## src/rtl/sfifo_rd_packer.sv

```systemverilog
// Read-side packer for the single-clock sfifo: gathers RATIO words into one wide
// valid/ready beat; a flush emits the held partial beat with a lane-keep mask.
module sfifo_rd_packer #(
    parameter int WIDTH = 8,
    parameter int RATIO = 4
) (
    input  logic                   clk,
    input  logic                   rst_n,
    input  logic                   fifo_rempty,
    input  logic [WIDTH-1:0]       fifo_rdata,
    output logic                   fifo_rinc,
    input  logic                   flush,
    output logic                   m_valid,
    input  logic                   m_ready,
    output logic [WIDTH*RATIO-1:0] m_data,
    output logic [RATIO-1:0]       m_keep
);

    localparam int CW = $clog2(RATIO) + 1;
    localparam logic [CW-1:0] RATIO_C = CW'(RATIO);
    localparam logic [CW-1:0] ZERO_C  = {CW{1'b0}};
    localparam logic [CW-1:0] ONE_C   = {{(CW-1){1'b0}}, 1'b1};

    // Lanes below n are valid.
    function automatic logic [RATIO-1:0] lane_mask(input logic [CW-1:0] n);
        logic [RATIO-1:0] m;
        m = {RATIO{1'b0}};
        for (int i = 0; i < RATIO; i++) begin
            m[i] = (CW'(i) < n);
        end
        return m;
    endfunction

    logic [WIDTH-1:0]       pack_r [RATIO];
    logic [WIDTH-1:0]       pack_s [RATIO];
    logic [CW-1:0]          cnt_r;
    logic [CW-1:0]          cnt_s;
    logic                   rd_pend_r;
    logic                   flush_req_r;
    logic                   flush_req_s;
    logic                   init_r;
    logic                   m_valid_r;
    logic                   m_valid_s;
    logic [WIDTH*RATIO-1:0] m_data_r;
    logic [WIDTH*RATIO-1:0] m_data_s;
    logic [RATIO-1:0]       m_keep_r;
    logic [RATIO-1:0]       m_keep_s;
    logic                   out_free_s;
    logic                   cnt_room_s;
    logic                   rinc_s;

    assign out_free_s = !m_valid_r || m_ready;
    assign cnt_room_s = (cnt_r + {{(CW-1){1'b0}}, rd_pend_r}) < RATIO_C;

    // Read issue: reads are never back-to-back, which keeps the FIFO's late
    // empty flag safe, and stop while a flush is being resolved.
    always_comb begin
        rinc_s = 1'b0;
        if (!init_r && !fifo_rempty && !rd_pend_r && !flush_req_r && cnt_room_s) begin
            rinc_s = 1'b1;
        end else begin
            rinc_s = 1'b0;
        end
    end

    // Capture, full-beat transfer, flush resolution and output drain.
    always_comb begin
        pack_s      = pack_r;
        cnt_s       = cnt_r;
        flush_req_s = flush_req_r | flush;
        m_valid_s   = m_valid_r & ~m_ready;
        m_data_s    = m_data_r;
        m_keep_s    = m_keep_r;
        if (rd_pend_r) begin
            for (int i = 0; i < RATIO; i++) begin
                if (cnt_r == CW'(i)) begin
                    pack_s[i] = fifo_rdata;
                end else begin
                    pack_s[i] = pack_r[i];
                end
            end
            cnt_s = cnt_r + ONE_C;
        end else if (cnt_r == RATIO_C) begin
            if (out_free_s) begin
                for (int i = 0; i < RATIO; i++) begin
                    m_data_s[i*WIDTH +: WIDTH] = pack_r[i];
                    pack_s[i]                  = {WIDTH{1'b0}};
                end
                m_keep_s  = lane_mask(RATIO_C);
                m_valid_s = 1'b1;
                cnt_s     = ZERO_C;
            end else begin
                cnt_s = cnt_r;
            end
        end else if (flush_req_r) begin
            if (cnt_r == ZERO_C) begin
                flush_req_s = flush;
            end else if (out_free_s) begin
                // Lanes beyond cnt are already zero; masking keeps that explicit.
                for (int i = 0; i < RATIO; i++) begin
                    if (CW'(i) < cnt_r) begin
                        m_data_s[i*WIDTH +: WIDTH] = pack_r[i];
                    end else begin
                        m_data_s[i*WIDTH +: WIDTH] = {WIDTH{1'b0}};
                    end
                    pack_s[i] = {WIDTH{1'b0}};
                end
                m_keep_s    = lane_mask(cnt_r);
                m_valid_s   = 1'b1;
                cnt_s       = ZERO_C;
                flush_req_s = flush;
            end else begin
                flush_req_s = 1'b1;
            end
        end else begin
            cnt_s = cnt_r;
        end
    end

    // State and output registers.
    always_ff @(posedge clk or negedge rst_n) begin
        if (!rst_n) begin
            for (int i = 0; i < RATIO; i++) begin
                pack_r[i] <= {WIDTH{1'b0}};
            end
            cnt_r       <= ZERO_C;
            rd_pend_r   <= 1'b0;
            flush_req_r <= 1'b0;
            init_r      <= 1'b1;
            m_valid_r   <= 1'b0;
            m_data_r    <= {(WIDTH*RATIO){1'b0}};
            m_keep_r    <= {RATIO{1'b0}};
        end else begin
            for (int i = 0; i < RATIO; i++) begin
                pack_r[i] <= pack_s[i];
            end
            cnt_r       <= cnt_s;
            rd_pend_r   <= rinc_s;
            flush_req_r <= flush_req_s;
            init_r      <= 1'b0;
            m_valid_r   <= m_valid_s;
            m_data_r    <= m_data_s;
            m_keep_r    <= m_keep_s;
        end
    end

    assign fifo_rinc = rinc_s;
    assign m_valid   = m_valid_r;
    assign m_data    = m_data_r;
    assign m_keep    = m_keep_r;

endmodule

```

## config.mk

```make
export PLATFORM = asap7
export DESIGN_NAME = sfifo_rd_packer
export DESIGN_NICKNAME = d
export VERILOG_FILES = /design/src/rtl/sfifo_rd_packer.sv
export SDC_FILE = /design/constraint.sdc
export NUM_CORES = 1
export LEC_CHECK = 0
export BUFFER_PORTS_ARGS = -buffer_cell BUFx2_ASAP7_75t_R
export CAP_MARGIN = 40
export CORE_AREA = 3 3 13.1 13.3
export CORNER = BC
export DETAILED_ROUTE_END_ITERATION = 12
export DIE_AREA = 0 0 16.1 16.3
export PLACE_DENSITY = 0.7
export SLEW_MARGIN = 20
export SYNTH_ARGS = -nofsm -noshare
export SYNTH_HDL_FRONTEND = slang
export SYNTH_SLANG_ARGS = --single-unit
```

## constraint.sdc

```tcl
# times in ps, capacitances in fF
create_clock -name clk -period 150 [get_ports clk]
set_input_delay 30 -clock clk [delete_from_list [all_inputs] [get_ports clk]]
set_output_delay 30 -clock clk [all_outputs]
set_load 2 [all_outputs]
```

# Yosys cells after proc, flatten, opt, wreduce, memory -nomap -nowiden
# Cells that the tools add are included.
dict set report totals {
  ff_bits 75
  output_inout_bits 38
  elab_cells 92
}
dict set report classes {
  n_addsub 2
  order_cmp 5
  n_eq_ne 11
  n_mux 39
  n_bitwise 4
  n_reduce_logical 20
}
# operator n
set op_table {}
lappend op_table {{32-bit two-way mux} 10}
lappend op_table {{8-bit two-way mux} 8}
lappend op_table {{4-bit two-way mux} 5}
lappend op_table {{3-bit two-way mux} 5}
lappend op_table {{3-bit AND reduction} 4}
lappend op_table {{1-bit two-way mux} 11}
lappend op_table {{2-bit by 1-bit inequality test with 1-bit output, second input constant} 5}
lappend op_table {{3-bit by 2-bit equality test with 1-bit output, second input constant} 2}
lappend op_table {{1-bit by 3-bit less-than comparator with 1-bit output, first input constant} 2}
lappend op_table {{2-bit by 3-bit less-than comparator with 1-bit output, first input constant} 2}
lappend op_table {{1-bit logical NOT} 5}
lappend op_table {{5-bit AND reduction} 1}
lappend op_table {{1-bit logical AND} 4}
lappend op_table {{2-bit nonzero test} 2}
lappend op_table {{3-bit by 1-bit adder with 3-bit output} 1}
lappend op_table {{3-bit by 1-bit adder with 3-bit output, second input constant} 1}
lappend op_table {{3-bit by 1-bit equality test with 1-bit output, second input constant} 1}
lappend op_table {{3-bit equality test, second input constant} 1}
lappend op_table {{3-bit logical NOT} 1}
lappend op_table {{3-bit less-than comparator, second input constant} 1}
lappend op_table {{3-bit by 2-bit inequality test with 1-bit output, second input constant} 1}
lappend op_table {{3-bit nonzero test} 1}
lappend op_table {{2-bit inequality test, second input constant} 1}
lappend op_table {{1-bit inverter} 2}
lappend op_table {{4 further kinds} 4}

# Logic depth before layout (Yosys ltp)
# Gate-level depths: netlist (run 1).
dict set report depth {
  ltp_word 7
  mapped_depth 7
  depth_no_buf 4
}

# Worst setup path after synthesis (run 1)
# OpenSTA, ideal clock, no wires.
dict set report synth_path {
  path_kind {register -> register}
  startpoint {reg cnt_r[0]}
  endpoint {reg m_data_r[16] (netlist: m_data[16])}
  setup_ps 15.6
  t_arrival_ps 152.0
  required_ps 134.4
  path_slack_ps -17.6
  path_stages_with_launch 8
  n_path_buf 3
  synth_period_minus_slack_ps 167.6
  cell_sequence {DFFASRHQNx1 > BUFx6f > NAND2x2 > AO21x2 > BUFx6f > AO21x1 > BUFx6f > OAI22x1}
}
dict set report synth_via {
  elab_chain_cells 6
  elab_cells_between_ends 13
  cone_classes {1 x order compare; 3 x eq/ne; 5 x mux; 4 x reduce/logical}
}
# element line
set synth_lines {}
lappend synth_lines {{start: declaration} 36} ;# logic [CW-1:0] cnt_r;
lappend synth_lines {{start signal: assignment} 137} ;# cnt_r <= cnt_s;
lappend synth_lines {{2-bit by 3-bit less-than comparator with 1-bit output} 101} ;# if (CW'(i) < cnt_r) begin
lappend synth_lines {{8-bit two-way mux} 101}
lappend synth_lines {{32-bit two-way mux} 98} ;# end else if (out_free_s) begin
lappend synth_lines {{32-bit two-way mux} 96} ;# if (cnt_r == ZERO_C) begin
lappend synth_lines {{32-bit two-way mux} 95} ;# end else if (flush_req_r) begin
lappend synth_lines {{32-bit two-way mux} 83} ;# end else if (cnt_r == RATIO_C) begin
lappend synth_lines {{end signal: assignment} 131} ;# m_data_r <= {(WIDTH*RATIO){1'b0}};
lappend synth_lines {{end signal: assignment} 142} ;# m_data_r <= m_data_s;
lappend synth_lines {{end: declaration} 44} ;# logic [WIDTH*RATIO-1:0] m_data_r;
# Parallel ways exist; a longest one is shown, timed or not. The select of a mux whose other input is x is not followed.
# A chain may end at the register's enable or synchronous reset.

# Worst setup path after layout (run 1)
dict set report layout_path {
  startpoint {reg flush_req_r}
  endpoint {out fifo_rinc}
}
dict set report layout_via {
  elab_chain_cells 4
}
# element line
set layout_lines {}
lappend layout_lines {{start: declaration} 39} ;# logic flush_req_r;
lappend layout_lines {{start signal: assignment} 139} ;# flush_req_r <= flush_req_s;
lappend layout_lines {{1-bit logical NOT} 59} ;# if (!init_r && !fifo_rempty && !rd_pend_r && !flush_req_r && cnt_room_s) begin
lappend layout_lines {{1-bit logical AND (2 in a row)} 59}
lappend layout_lines {{1-bit two-way mux} 59}
lappend layout_lines {{end: declaration} 11} ;# output logic fifo_rinc,
# No other way between the ends.

==> results of run 1 <==
## flip-flops by register name, indices dropped and copies added (netlist names)
register / count
m_data: 32
pack_r: 32
m_keep: 4
cnt_r: 3
flush_req_r: 1
init_r: 1
m_valid: 1
rd_pend_r: 1
## cells in the mapped netlist, types with 5 or more instances
| master | instances | area share, % |
|---|---|---|
| AO32x1 | 24 | 5.7 |
| OAI21x1 | 18 | 4.3 |
| BUFx6f | 6 | 1.8 |
| DFFASRHQNx1 | 75 | 58 |
| INVx1 | 57 | 5.1 |
| BUFx2 | 9 | 1.3 |
| AO21x1 | 10 | 1.8 |
| NOR2x1 | 18 | 3.2 |
| OA21x2 | 11 | 2.3 |
| OR3x1 | 24 | 4.3 |
| OAI22x1 | 16 | 4.7 |
| NAND2x2 | 5 | 1.5 |
## power by group
part / switching (W) / internal (W) / leakage, nW / total [W]
clock network: 0.000260 / 0.000211 / 1.16 / 0.000472
logic: 0.000303 / 0.000304 / 28.5 / 0.000607
registers: 0.0000471 / 0.000630 / 7.81 / 0.000678
total: 0.000610 / 0.00115 / 37.5 / 0.00176
## metrics by stage
stage	setup TNS [ps]	power [W]	hold WS, ps	utilization [%]
6_report	-1335	0.00176	1.76	68.4
2_1_floorplan	-585	0.00102	4.21	-
4_1_cts	-1302	0.00173	0.286	66.8
3_3_place_gp	-829	0.00118	38.0	59.9
5_1_grt	-1791	0.00182	0.0670	68.4
3_5_place_dp	-937	0.00119	38.2	59.9
## what timing repair did
action                                  4_1_cts  5_1_grt
hold endpoints to repair                     13       17
pin swaps                                    29       13
setup buffers                                33        8
cloned                                       10        0
hold buffers                                  4        8
gates resized for setup                      40       36
endpoints found under the setup margin      101      110
## final timing paths
| kind | startpoint | endpoint | slack (ps) | cells after the start |
|---|---|---|---|---|
| setup / recovery | flush_req_r | fifo_rinc | -37 | 3 |
| hold / removal | rst_n | init_r | 2 | 3 |
| setup reg to reg | rd_pend_r | m_data[20] | -26 | 6 |
| hold reg to reg | pack_r[20] | m_data[12] | 37 | 1 |
| max in group asynchronous | rst_n | m_data[3] | 105 | 4 |
| min in group clk | fifo_rempty | rd_pend_r | 4 | 3 |
## kinds of logic (layout without fill, tap and decap cells)
group | Yosys count | after routing
AND/OR/NAND/NOR | 59 | 64
buffers and inverters | 79 | 212
other | 2 | 76
XOR/XNOR | 1 | 1
flip-flops | 75 | 75
AO/OA/AOI/OAI | 85 | 85
## placed cells by master, fill, tap and decap left out, types with 3 or more instances in the layout
cell type    Yosys  routed
AO21x2           1       4
AO32x1          24      24
NOR2x1          18      16
NOR2x2           1       3
TIEHIx1          1      75
AOI21x1          4       4
INVx1           57      55
AND2x4           2       3
OAI22x1         16      16
OA21x2          11      11
DFFASRHQNx1     75      75
NAND2x2          5       7
OR3x1           24      24
AO21x1          10       7
OAI21x1         18      18
BUFx3            4      92
BUFx6f           6      22
BUFx2            9      33
## area by class of cell
cell class / instances / area, µm² / share of cell area, %
tie: 76 / 3.32 / 4.84
clock inverter: 3 / 0.233 / 0.340
clock buffer: 12 / 1.30 / 1.89
sequential: 75 / 28.4 / 41.4
tap: 74 / 2.16 / 3.14
timing repair buffer: 140 / 13.4 / 19.5
inverter: 57 / 2.52 / 3.67
multi-input combinational: 150 / 17.3 / 25.2
## worst min-delay path: cells and delay by family
kind,cells,cell delay (ps)
buffers and inverters,3,41
## layer usage
layer  share of wire (%)  track usage, %
M2                    30            10.9
M3                    51            11.2
M4                    14            2.25
M5                   4.8            2.44
M6                     0               0
M7                 0.086               0
==> results.cfg, run 1 <==
[outcome]
status = finished, violations left
violations = negative setup slack

[die]
core_area_um2 = 100
io_pins = 51
start_util_pct = 49.1
die_y_um = 16.3
fp.dieArea_um2 = 262
num_rows = 37
die_x_um = 16.1

[sta]
min_period_ps = 187
final_hold_viol_count = 0
layout_setup_ws_ps = -36.5
final_max_slew_viol_count = 0
period_share_pct = 124
skew_ps = 4.50
relSlewSlack_pct = 80.1
max_freq_mhz = 5360
rsz0062_at_grt = true
tightest_slew_ps = 63.6
setup_viol = 72

[synth]
syn_inst = 301
synthSimpleGateAreaFrac_pct = 12.0
syn_area_um2 = 49.3
async_flop_share_pct = 100
synth.yosys.seq_area_share_pct = 57.7
yosys_warnings = 1
synth-compound-area-share_pct = 20.1
syn_area_per_cell_um2 = 0.164
synth_comb_area_leader = compound AO/OA/AOI/OAI gates
synth_seq_cells = 75
synthDistinctLibCells = 29
synth_fa_ha_area_share_pct = 0
synth_xor_area_share_pct = 0.326
synth-main-ff-cell = DFFASRHQNx1

[worst_setup_path]
cp-end-kind = output pin
crit_required_ps = 120
crit_fanout = 2
crit_arrival_ps = 157
critPathTopFamily = flip-flops
critPathSlowestCell = DFFASRHQNx1
critPathKind = reg -> out
crit_chain = BUFx6f, AND5x2, BUFx6f
timing.critical_path.mode_cell = BUFx6f
crit_path_max_incr_delay_ps = 49
cp-start-kind = flip-flop
path_buf_inv = 2

[placement]
dp_hpwl_um = 796
dp.cells = 514
pre_cts_slack_ps = -18.0
placed_cell_area_um2 = 60.1
port_buffers = 50
routabilityCongestion = 0.541

[grt]
grt_max_degree = 25
grt_pass1_vias = 3406
grt_pass1_wl_um = 1840
track_usage_pct = 5.48
grt_overflow = 0

[cells_and_area]
n_fill_cell = 509
drive_gt1_share_pct = 38.0
n_antenna_cell = 0
design_area_um2 = 68.7
nets = 522
syn_to_final_growth_pct = 39.4
final_cell_count_no_fill = 587

[pwr]
power.leakage_nw = 37.5
powerDensity_nw_per_um2 = 25600
ir_drop_v = 0.00845

[cts]
clk_latency_ps = 48
cts_tree = done
clock-root-buffer = BUFx2
cts_buffers = 9
cts.sinks = 75
cts.path.max_buffers = 2
path_clk_slew_ps = 26
h-tree-depth = 3

[route]
drc = 0
wirelength_um = 1170
drt_pass1_iterations = 4
drt_iter0_markers = 76
wl_m3_um = 595
ant_nets = 0
wirelength_m2_um = 352
vias = 3685
wl_m4_um = 159
vias_per_cell = 6.28
wire_per_inst_um = 1.98

[job]
max-cap-violations = 0

[hold_path]
hold_class = in -> async
No activity file was read; power rests on OpenSTA's default activity.
==> run 2, diff against run 1 <==
--- a/config.mk
+++ b/config.mk
@@ -11,6 +11,7 @@
 export CORNER = BC
 export DETAILED_ROUTE_END_ITERATION = 12
 export DIE_AREA = 0 0 16.1 16.3
+export GPL_TIMING_DRIVEN = 0
 export PLACE_DENSITY = 0.7
 export SLEW_MARGIN = 20
 export SYNTH_ARGS = -nofsm -noshare
==> run 2 against run 1 <==
  * Highest routed layer is now M5
  * Die area unchanged
  * Non-clock buffer count fell by 3
  * Sequential power about the same
  * The run still ends with negative setup slack unresolved
  * Critical path depth is 1 higher
  * Fmax decreased by 2.4%
  * Routed wire length decreased by 2.0%
==> results.cfg, run 2 (synthesized netlist as in run 1, its figures left out) <==
[job]
max-cap-violations = 0

[hold_path]
hold_class = in -> reg

[route]
wl_m4_um = 148
wire_per_inst_um = 1.97
wirelength_m2_um = 360
drt_pass1_iterations = 3
wl_m3_um = 581
drt_iter0_markers = 57
drc = 0
vias_per_cell = 6.23
vias = 3613
ant_nets = 0
wirelength_um = 1140

[worst_setup_path]
cp-end-kind = output pin
crit_arrival_ps = 161
critPathKind = reg -> out
crit_fanout = 2
crit_required_ps = 120
cp-start-kind = flip-flop

[grt]
m3_usage_pct = 10.4
grt_overflow = 0
use_m4_pct = 2.19
use_m2_pct = 10.5
grt_max_degree = 31
top_usage_layer = M2
track_usage_pct = 5.24
grt_pass1_vias = 3254
grt_pass1_wl_um = 1740

[sta]
finalSetupTns_ps = -2138
tightest_slew_ps = 64.5
final_max_slew_viol_count = 0
period_share_pct = 127
max_freq_mhz = 5230
hold_ws_ps = 3.91
relSlewSlack_pct = 79.9
final_hold_viol_count = 0
rsz0062_at_grt = true
layout_setup_ws_ps = -41.1
skew_ps = 3.55
min_period_ps = 191
setup_viol = 72

[cts]
cts.sinks = 75
h-tree-depth = 3
cts.path.max_buffers = 2
clock-root-buffer = BUFx2
cts_buffers = 9
clk_latency_ps = 47
cts_tree = done
path_clk_slew_ps = 27

[placement]
dp_hpwl_um = 776
pre_cts_slack_ps = -29.7
placed_cell_area_um2 = 59.2
routabilityCongestion = 0.538
port_buffers = 50

[cells_and_area]
design_area_um2 = 68.7
syn_to_final_growth_pct = 39.4
n_antenna_cell = 0
nets = 514
n_fill_cell = 524
drive_gt1_share_pct = 36.0
final_cell_mix = DFFASRHQNx1, TIEHIx1, BUFx3

[die]
core_area_um2 = 100
num_rows = 37
die_x_um = 16.1
io_pins = 51
fp.dieArea_um2 = 262
start_util_pct = 49.1
die_y_um = 16.3

[pwr]
internal_power_w = 0.00115
clockPowerShare_pct = 27.4
powerDensity_nw_per_um2 = 25500
power.leakage_nw = 39.4
p_seq_share_pct = 38.6
switchingPower_w = 0.000599
combPwrFrac_pct = 33.9
power_w = 0.00175
ir_drop_v = 0.00954
p_sw_share_pct = 34.2

[outcome]
violations = negative setup slack
status = finished, violations left
## run 2: changes by cell type in the layout (fill, tap and decap cells not counted), moves of 2 or more
cell / before / now
BUFx3: 92 / 75
NOR2x2: 3 / 1
BUFx12f: 1 / 5
BUFx16f: 0 / 2
AND3x1: 1 / 3
NOR2x1: 16 / 18
BUFx6f: 22 / 24
BUFx2: 33 / 37
BUFx4f: 1 / 3
NAND2x2: 7 / 5
## run 2: cell type report
type | count | area, µm² | share of cell area (%)
tie cells | 76 | 3.32 | 4.84
repair buffers | 115 | 11.0 | 16.1
clock inverters | 3 | 0.219 | 0.319
plain buffers | 22 | 3.40 | 4.95
inverters | 57 | 2.51 | 3.65
clock buffers | 13 | 1.37 | 2.00
multi-input cells | 145 | 16.2 | 23.6
well taps | 74 | 2.16 | 3.14
flip-flops and latches | 75 | 28.4 | 41.4
## run 2: what timing repair did
| item | in CTS | in global routing |
|---|---|---|
| hold buffers | 4 | 8 |
| setup buffers | 40 | 9 |
| gates cloned | 3 | 1 |
| hold endpoints to repair | 18 | 11 |
| pin swaps | 9 | 18 |
| gates resized for setup | 37 | 46 |
| endpoints found under the setup margin | 99 | 109 |
## run 2: metrics by stage
| step | cells | utilization (%) |
|---|---|---|
| floorplan | 375 | - |
| global placement | 499 | 58.4 |
| detailed placement | 501 | 59.0 |
| CTS | 564 | 66.5 |
| global route | 580 | 68.4 |
| finish | 580 | 68.4 |
## run 2: worst paths after layout
check                              start          to  slack (ps)  cells after the start
setup / recovery                cnt_r[2]   fifo_rinc         -41                      4
hold / removal             fifo_rdata[1]  pack_r[25]           4                      2
setup reg to reg               rd_pend_r  m_data[19]         -40                      8
hold reg to reg               pack_r[20]  m_data[12]          40                      1
max in group asynchronous          rst_n  pack_r[30]          93                      5
min in group asynchronous          rst_n  m_data[31]          12                      4
## run 2: critical path, cell delays in order, from the launching register on
cell	delay [ps]
DFFASRHQNx1	46
BUFx6f	16
BUFx12f	12
AND5x2	24
BUFx6f	14
## run 2: layer usage
metal	vias up	part of all wire, %
M7	-	0
M6	0	0
M5	0	4.5
M4	49	13
M3	254	51
M2	1980	32
M1	1330	-
## run 2: power by group through the flow
| stage | clock, W | combinational (W) | sequential, W |
|---|---|---|---|
| floorplan | 0 | 0.000328 | 0.000690 |
| global route | 0.000507 | 0.000622 | 0.000680 |
| detailed placement | 0 | 0.000468 | 0.000697 |
| finish | 0.000480 | 0.000594 | 0.000676 |
| CTS | 0.000483 | 0.000547 | 0.000676 |
| global placement | 0 | 0.000457 | 0.000695 |
==> run 3, diff against run 2 <==
--- a/config.mk
+++ b/config.mk
@@ -7,12 +7,13 @@
 export LEC_CHECK = 0
 export BUFFER_PORTS_ARGS = -buffer_cell BUFx2_ASAP7_75t_R
 export CAP_MARGIN = 40
-export CORE_AREA = 3 3 13.1 13.3
+export CORE_AREA = 3 3 13.7 13.9
 export CORNER = BC
+export CTS_CLUSTER_SIZE = 12
 export DETAILED_ROUTE_END_ITERATION = 12
-export DIE_AREA = 0 0 16.1 16.3
+export DIE_AREA = 0 0 16.7 16.9
 export GPL_TIMING_DRIVEN = 0
-export PLACE_DENSITY = 0.7
+export PLACE_DENSITY = 0.64
 export SLEW_MARGIN = 20
 export SYNTH_ARGS = -nofsm -noshare
 export SYNTH_HDL_FRONTEND = slang
==> run 3 against run 2 <==
  * The flow still finishes with violations (negative setup slack)
  * Largest cell class unchanged
  * Non-clock buffer count down 7
  * Via count shrank 1.8%
  * Setup slack improved by 2.3 ps
  * Global-route usage down 0.47 points
  * Worst hold slack got worse by 2.2 ps
  * Highest routed layer unchanged
  * Sequential power hardly changed
==> results.cfg, run 3 (synthesized netlist as in run 1, its figures left out) <==
[outcome]
status = finished, violations left
violations = negative setup slack

[cts]
clk_latency_ps = 47
h-tree-depth = 3
cts_tree = done
path_clk_slew_ps = 18
cts.sinks = 75
clock-root-buffer = BUFx4
cts.path.max_buffers = 2
cts_buffers = 9

[sta]
rsz0062_at_grt = true
relSlewSlack_pct = 79.6
skew_ps = 3.38
max_freq_mhz = 5300
setup_viol = 74
final_hold_viol_count = 0
tightest_slew_ps = 65.1
final_max_slew_viol_count = 0
layout_setup_ws_ps = -38.8
period_share_pct = 126
min_period_ps = 189
hold_ws_ps = 1.67

[cells_and_area]
seq_area_um2 = 28.4
final_core_util_pct = 61.3
multiInputGateArea_um2 = 16.3
n_fill_cell = 592
syn_to_final_growth_pct = 39.5
nets = 507
n_antenna_cell = 0
drive_gt1_share_pct = 35.3
final_cell_mix = DFFASRHQNx1, TIEHIx1, BUFx3

[worst_setup_path]
cp-start-kind = flip-flop
r2r_slack_ps = -38
critPathKind = reg -> out
crit_fanout = 2
cp-end-kind = output pin
crit_arrival_ps = 159
crit_required_ps = 120

[grt]
grt_overflow = 0
m3_usage_pct = 9.55
use_m4_pct = 1.84
track_usage_pct = 4.77
use_m2_pct = 9.41
grt_pass1_vias = 3168
grt_pass1_wl_um = 1700
grt_max_degree = 36
top_usage_layer = M3

[placement]
port_buffers = 50
routabilityCongestion = 0.528
dp_hpwl_um = 774

[pwr]
power.leakage_nw = 39.4
ir_drop_v = 0.00890
powerDensity_nw_per_um2 = 27000

[die]
num_rows = 39
io_pins = 51
start_util_pct = 44.0
core_area_um2 = 112
fp.dieArea_um2 = 282
die_x_um = 16.7
die_y_um = 16.9

[route]
wirelength_um = 1130
wire_per_inst_um = 1.96
drt_pass1_iterations = 4
drt_iter0_markers = 55
vias = 3549
drc = 0
vias_per_cell = 6.15
ant_nets = 0

[hold_path]
hold_class = in -> reg

[job]
max-cap-violations = 0
run 3: layout make-up:
| cell class | instances | area share, % |
|---|---|---|
| clock inverters | 2 | 0.212 |
| multi-input cells | 145 | 23.7 |
| flip-flops and latches | 75 | 41.4 |
| inverters | 57 | 3.65 |
| tie cells | 76 | 4.84 |
| repair buffers | 108 | 14.9 |
| well taps | 78 | 3.31 |
| clock buffers | 14 | 2.87 |
| plain buffers | 22 | 5.16 |
run 3: metrics by stage:
| stage | cell area, µm² | cells | setup WS, ps | setup TNS [ps] | power, W |
|---|---|---|---|---|---|
| 5_1_grt | 68.7 | 577 | -45.4 | -2557 | 0.00191 |
| 6_report | 68.7 | 577 | -38.8 | -2169 | 0.00186 |
| 2_1_floorplan | 52.8 | 375 | -17.6 | -585 | 0.00102 |
| 3_5_place_dp | 59.3 | 505 | -28.7 | -1340 | 0.00116 |
| 3_3_place_gp | 58.7 | 503 | -26.5 | -1268 | 0.00115 |
| 4_1_cts | 66.8 | 564 | -40.1 | -1996 | 0.00184 |
run 3: final timing paths:
kind / start / to / depth (start not counted)
setup / recovery: rd_pend_r / fifo_rinc / 4
hold / removal: flush / flush_req_r / 4
setup reg to reg: rd_pend_r / m_data[17] / 8
hold reg to reg: m_data[16] / m_data[16] / 1
max in group asynchronous: rst_n / init_r / 3
min in group asynchronous: rst_n / m_data[15] / 3
run 3: timing repair:
action                                  in CTS  in global routing
gates resized for setup                     29                 33
pin swaps                                    5                 17
endpoints found under the setup margin      92                 97
hold endpoints to repair                     7                  0
hold buffers                                 3                  0
cloned                                       1                  2
setup buffers                               39                 11
run 3: where the power goes:
| part | switching, W | total [W] | internal, W | leakage [nW] |
|---|---|---|---|---|
| Clock | 0.000265 | 0.000609 | 0.000343 | 1.77 |
| Sequential | 0.0000447 | 0.000677 | 0.000633 | 7.81 |
| Combinational | 0.000287 | 0.000570 | 0.000283 | 29.8 |
run 3: metal layers:
metal	share of wire, %	wire (µm)	vias up
M1	-	-	1316
M6	0	0	0
M4	10	117	43
M7	0	0	-
M3	50	564	214
M5	5.9	67	0
M2	34	382	1976
run 3: critical path, cell delays in order (launching register included):
cell and delay [ps]:
DFFASRHQNx1 44, BUFx6f 15, BUFx12f 12, AND5x2 27, BUFx6f 14
